### src/rtl/hilo_muldiv_unit.sv
// HI/LO multiply/divide unit for the EX stage.
// One-cycle multiply, 32-step restoring divide, mthi/mtlo/mfhi/mflo access.
module hilo_muldiv_unit #(
  parameter int WIDTH = 32
) (
  input  logic             clk,
  input  logic             rst,
  input  logic             start,
  input  logic             op_div,
  input  logic             do_unsigned,
  input  logic [WIDTH-1:0] op_a,
  input  logic [WIDTH-1:0] op_b,
  input  logic             reg_write,
  input  logic             reg_sel,
  input  logic [WIDTH-1:0] wdata,
  output logic             busy,
  output logic             done,
  output logic [WIDTH-1:0] hi,
  output logic [WIDTH-1:0] lo,
  output logic [WIDTH-1:0] rdata
);

  localparam int CW = $clog2(WIDTH);
  localparam logic [CW-1:0] LAST = CW'(WIDTH - 1);

  typedef enum logic [1:0] {
    IDLE,
    MUL,
    DIV,
    FIX
  } state_t;

  state_t state;

  logic [WIDTH-1:0] a_q;
  logic [WIDTH-1:0] b_q;
  logic             uns_q;
  logic [WIDTH-1:0] quot;
  logic [WIDTH-1:0] rem;
  logic [WIDTH-1:0] dvsr;
  logic             sign_q;
  logic             sign_r;
  logic [CW-1:0]    cnt;

  logic             sa;
  logic             sb;
  logic [WIDTH-1:0] mag_a;
  logic [WIDTH-1:0] mag_b;

  logic [2*WIDTH-1:0] ext_a;
  logic [2*WIDTH-1:0] ext_b;
  logic [2*WIDTH-1:0] prod;

  logic [WIDTH:0]   rem_sh;
  logic [WIDTH:0]   rem_sub;
  logic             ge;
  logic [WIDTH-1:0] rem_nxt;
  logic [WIDTH-1:0] quot_nxt;

  assign busy  = (state != IDLE);
  assign rdata = reg_sel ? lo : hi;

  assign sa    = !do_unsigned && op_a[WIDTH-1];
  assign sb    = !do_unsigned && op_b[WIDTH-1];
  assign mag_a = sa ? -op_a : op_a;
  assign mag_b = sb ? -op_b : op_b;

  // Low 2W bits of the extended product are exact for both signednesses.
  assign ext_a = uns_q ? {{WIDTH{1'b0}}, a_q}
                       : {{WIDTH{a_q[WIDTH-1]}}, a_q};
  assign ext_b = uns_q ? {{WIDTH{1'b0}}, b_q}
                       : {{WIDTH{b_q[WIDTH-1]}}, b_q};
  assign prod  = ext_a * ext_b;

  // Extra bit keeps the shifted remainder exact for divisors >= 2^(W-1).
  assign rem_sh   = {rem, quot[WIDTH-1]};
  assign rem_sub  = rem_sh - {1'b0, dvsr};
  assign ge       = !rem_sub[WIDTH];
  assign rem_nxt  = ge ? rem_sub[WIDTH-1:0] : rem_sh[WIDTH-1:0];
  assign quot_nxt = {quot[WIDTH-2:0], ge};

  always_ff @(posedge clk or posedge rst) begin
    if (rst) begin
      state  <= IDLE;
      hi     <= '0;
      lo     <= '0;
      done   <= 1'b0;
      cnt    <= '0;
      a_q    <= '0;
      b_q    <= '0;
      uns_q  <= 1'b0;
      quot   <= '0;
      rem    <= '0;
      dvsr   <= '0;
      sign_q <= 1'b0;
      sign_r <= 1'b0;
    end else begin
      done <= 1'b0;
      unique case (state)
        IDLE: begin
          if (start) begin
            if (!op_div) begin
              a_q   <= op_a;
              b_q   <= op_b;
              uns_q <= do_unsigned;
              done  <= 1'b1;
              state <= MUL;
            end else if (op_b != '0) begin
              quot   <= mag_a;
              dvsr   <= mag_b;
              rem    <= '0;
              sign_q <= sa ^ sb;
              sign_r <= sa;
              cnt    <= '0;
              state  <= DIV;
            end else begin
              quot   <= '1;
              rem    <= op_a;
              sign_q <= 1'b0;
              sign_r <= 1'b0;
              done   <= 1'b1;
              state  <= FIX;
            end
          end else if (reg_write) begin
            if (reg_sel) lo <= wdata;
            else         hi <= wdata;
          end
        end
        MUL: begin
          {hi, lo} <= prod;
          state    <= IDLE;
        end
        DIV: begin
          rem  <= rem_nxt;
          quot <= quot_nxt;
          cnt  <= cnt + 1'b1;
          if (cnt == LAST) begin
            done  <= 1'b1;
            state <= FIX;
          end
        end
        FIX: begin
          lo    <= sign_q ? -quot : quot;
          hi    <= sign_r ? -rem : rem;
          state <= IDLE;
        end
        default: state <= IDLE;
      endcase
    end
  end

endmodule

### config.mk
export PLATFORM = ihp-sg13g2
export DESIGN_NAME = hilo_muldiv_unit
export DESIGN_NICKNAME = d
export VERILOG_FILES = /design/src/rtl/hilo_muldiv_unit.sv
export SDC_FILE = /design/constraint.sdc
export NUM_CORES = 2
export LEC_CHECK = 0
export BUFFER_PORTS_ARGS = -buffer_cell sg13g2_buf_1
export CORE_AREA = 18 18 735 380
export CTS_BUF_LIST = sg13g2_buf_16
export CTS_CLUSTER_DIAMETER = 60
export DETAILED_ROUTE_END_ITERATION = 8
export DIE_AREA = 0 0 753 398
export MAX_ROUTING_LAYER = Metal4
export PLACE_DENSITY_LB_ADDON = 0.08
export SETUP_SLACK_MARGIN = 0.15
export SLEW_MARGIN = 25
export SYNTH_ARGS = -nofsm -noshare
export SYNTH_HDL_FRONTEND = slang
export SYNTH_SLANG_ARGS = --single-unit
export TNS_END_PERCENT = 5
### constraint.sdc
create_clock -name clk -period 5.05 [get_ports clk]
set_input_delay 0.505 -clock clk [delete_from_list [all_inputs] [get_ports clk]]
set_output_delay 0.505 -clock clk [all_outputs]
set_load 0.02 [all_outputs]
==> results_dict.tcl <==
set metrics [dict create \
    critPathMaxStageDelay_ns 0.24 \
    finalWirelength_mm 528 \
    syn_avg_cell_area_um2 11.1 \
    drt_iter0_markers 11165 \
    wl_per_cell_um 28.3 \
    finalSetupViolCount 71 \
    status "finished, violations left" \
    synth_seq_cells 235 \
    nets 18721 \
    rr_endpoint "lo[16]" \
    fillers 12071 \
    rr_worst_depth 69 \
    ant_nets 0 \
    dieArea_um2 300000 \
    holdPathStages 2 \
    drc_errors 0 \
    portBuffers 200 \
    path_clk_slew_ns 0.03 \
    cts_made_buffers 48 \
    maxSlewHeadroom_pct 79.0 \
    diodes 0 \
    multi_input_comb_area_um2 125000 \
    place_hpwl_mm 450 \
    drv_fanout 0 \
    critPathLaunchType "register" \
    ys_types 41 \
    postLayoutSetupSlackWorst_ns -1.56 \
    yosysWarnings 1 \
    tap_cells 0 \
    die_w_um 753 \
    criticalPathCategory "reg2reg" \
    hold_viol 0 \
    vias_per_cell 6.29 \
    cts_tree "built" \
    io_pins 201 \
    path_max_fanout 8 \
    cts.sink_count 235 \
    routabilityCongestion 0.747 \
    clk_path_buf_depth 3 \
    die_h_um 398 \
    min_from "dvsr[4]" \
    ctsHoldBuffers 0 \
    grt_first_pass_wirelength_mm 776 \
    ys_seq_area_share_pct 7.37 \
    fin_cells 18639 \
    synth_area_um2 156000 \
    grt_overflow 0 \
    drive_gt1_share_pct 8.43 \
    drv_slew 0 \
    skew_ns 0.0126 \
    vias 117251 \
    core_area_um2 257000 \
    synth_nets 14218 \
    max_freq_mhz 151 \
    dr.pass1.iters 6 \
    postSynthCellCount 14115 \
    min_period_over_period_pct 131 \
    cap_violations 0 \
    synthFlopType "dfrbpq_1" \
    rows 95 \
    syn2layout_area_growth_pct 26.9 \
    initial_core_util_pct 60.7 \
    register_area_um2 11500 \
    place_inst 18203 \
    synth_area_leaders "xnor2_1 (21%), nand2_1 (9.6%), o21ai_1 (8.0%)" \
    worst_slew_pin_slew_ns 0.527 \
    grt_pass1_vias 108995 \
    slowest_stage "o21ai_1" \
    cp.arrival_ns 6.76 \
    hold_end "dvsr[4]" \
    yosysMostFrequentCell "xnor2_1" \
    critPathRequiredTime_ns 5.20 \
    root_buffer "buf_16" \
    track_usage_pct 29.6 \
    rsz0062_at_grt "true" \
    netlist.area_leader.share_pct 20.9 \
    path_common_cell "buf_1" \
    clock_latency_ns 0.28 \
    setup.worst_path.end_class "register" \
    violations "setup timing" \
    antenna_found_initial 2 \
    synthTopCellsByCount "xnor2_1 (2,248), nand2_1 (2,066), o21ai_1 (1,376), buf_1 (1,151), nor2_1 (1,001)" \
    r2r-start "b_q[8]" \
    grt_max_degree 9 \
    layout_min_cycle_time_ns 6.61 \
    hp-class "reg2reg" \
    htreeDepth 3 \
    synth_area_leader_cell "xnor2_1" \
    reg2reg_slack_ns -1.56 \
]
-- logic make-up (layout without fill, tap and decap cells) --
family	after synthesis	after routing	share of synthesized area, %
simple gates	5369	5369	28.9
compound gates	3256	3256	20.9
xor+xnor	2967	2967	27.6
buf+inv	2102	6626	13.2
flops	235	235	7.37
mux	186	186	2.17
-- worst max-delay path by stage --
stage / startpoint / slack, ns / to / cells after the start
floorplan: b_q[4] / -0.16 / hi[31] / 46
global placement: b_q[8] / -0.97 / hi[31] / 41
detailed placement: b_q[6] / -1.29 / hi[29] / 44
CTS: a_q[8] / -0.77 / hi[29] / 45
global route: b_q[3] / -1.77 / lo[16] / 66
finish: b_q[8] / -1.56 / lo[16] / 69
-- placed cells by master, fill, tap and decap left out, types with 98 or more instances in the layout --
master	count
and3_1	98
a21o_1	374
nand4_1	291
buf_1	4998
a221oi_1	162
nor3_1	223
dfrbpq_1	220
nand2b_1	320
inv_1	283
xnor2_1	2248
buf_16	134
buf_4	132
or2_1	249
a21oi_1	881
nand3_1	276
a22oi_1	389
and2_1	311
buf_2	650
o21ai_1	1376
nand2_1	2045
nor2b_1	232
buf_8	417
xor2_1	719
mux2_1	183
nor2_1	969
-- critical path: cells and delay by family, from the launching register on --
kind / cells / cell delay [ns]
buffers and inverters: 52 / 3.97
AOI/OAI and AO/OA: 8 / 1.04
xor gates and xnor gates: 6 / 0.90
and+or+nand+nor: 3 / 0.38
DFF: 1 / 0.21
-- what timing repair did --
action | CTS | global route
resized for setup | 218 | 105
cloned | 0 | 0
setup buffers | 304 | 61
pin swaps | 354 | 151
endpoints found under the setup margin | 74 | 140
-- through the flow --
step                worst slack (ns)  util (%)  hold slack (ns)  instance area, um2  setup TNS (ns)
CTS                           -0.772      76.6            0.297              197000          -15.01
detailed placement             -1.29      74.2            0.290              191000          -36.63
global route                   -1.77      77.0            0.321              198000          -58.48
floorplan                     -0.159         -            0.283              156000          -0.907
global placement              -0.968      74.2            0.286              191000          -17.92
finish                         -1.56      77.0            0.304              198000          -42.01
-- cell type report --
| type | instances | share of cell area, % |
|---|---|---|
| Multi-Input combinational cell | 11778 | 63.1 |
| Timing Repair Buffer | 6277 | 29.0 |
| Sequential cell | 235 | 5.82 |
| Clock buffer | 54 | 1.24 |
| Inverter | 278 | 0.765 |
| Clock inverter | 17 | 0.0687 |
-- routing by layer --
| layer | wire (um) | part of all wire, % | global-route usage [%] | up-vias |
|---|---|---|---|---|
| Metal1 | - | - | - | 55608 |
| Metal2 | 211000 | 40 | 45.0 | 53250 |
| Metal3 | 268000 | 51 | 40.3 | 8393 |
| Metal4 | 48200 | 9.1 | 0.874 | 0 |
| Metal5 | 0 | 0 | - | - |
-- flip-flops by register name, indices dropped and copies added, names as in the netlist --
name and count:
uns_q 1, state 2, done 1, quot 32
hi 32, sign_q 1, cnt 5, dvsr 32
sign_r 1, a_q 32, lo 32, b_q 32
rem 32
Power is not shown: default switching activity piles up to over one toggle a cycle in this logic, so the estimate is an artifact.
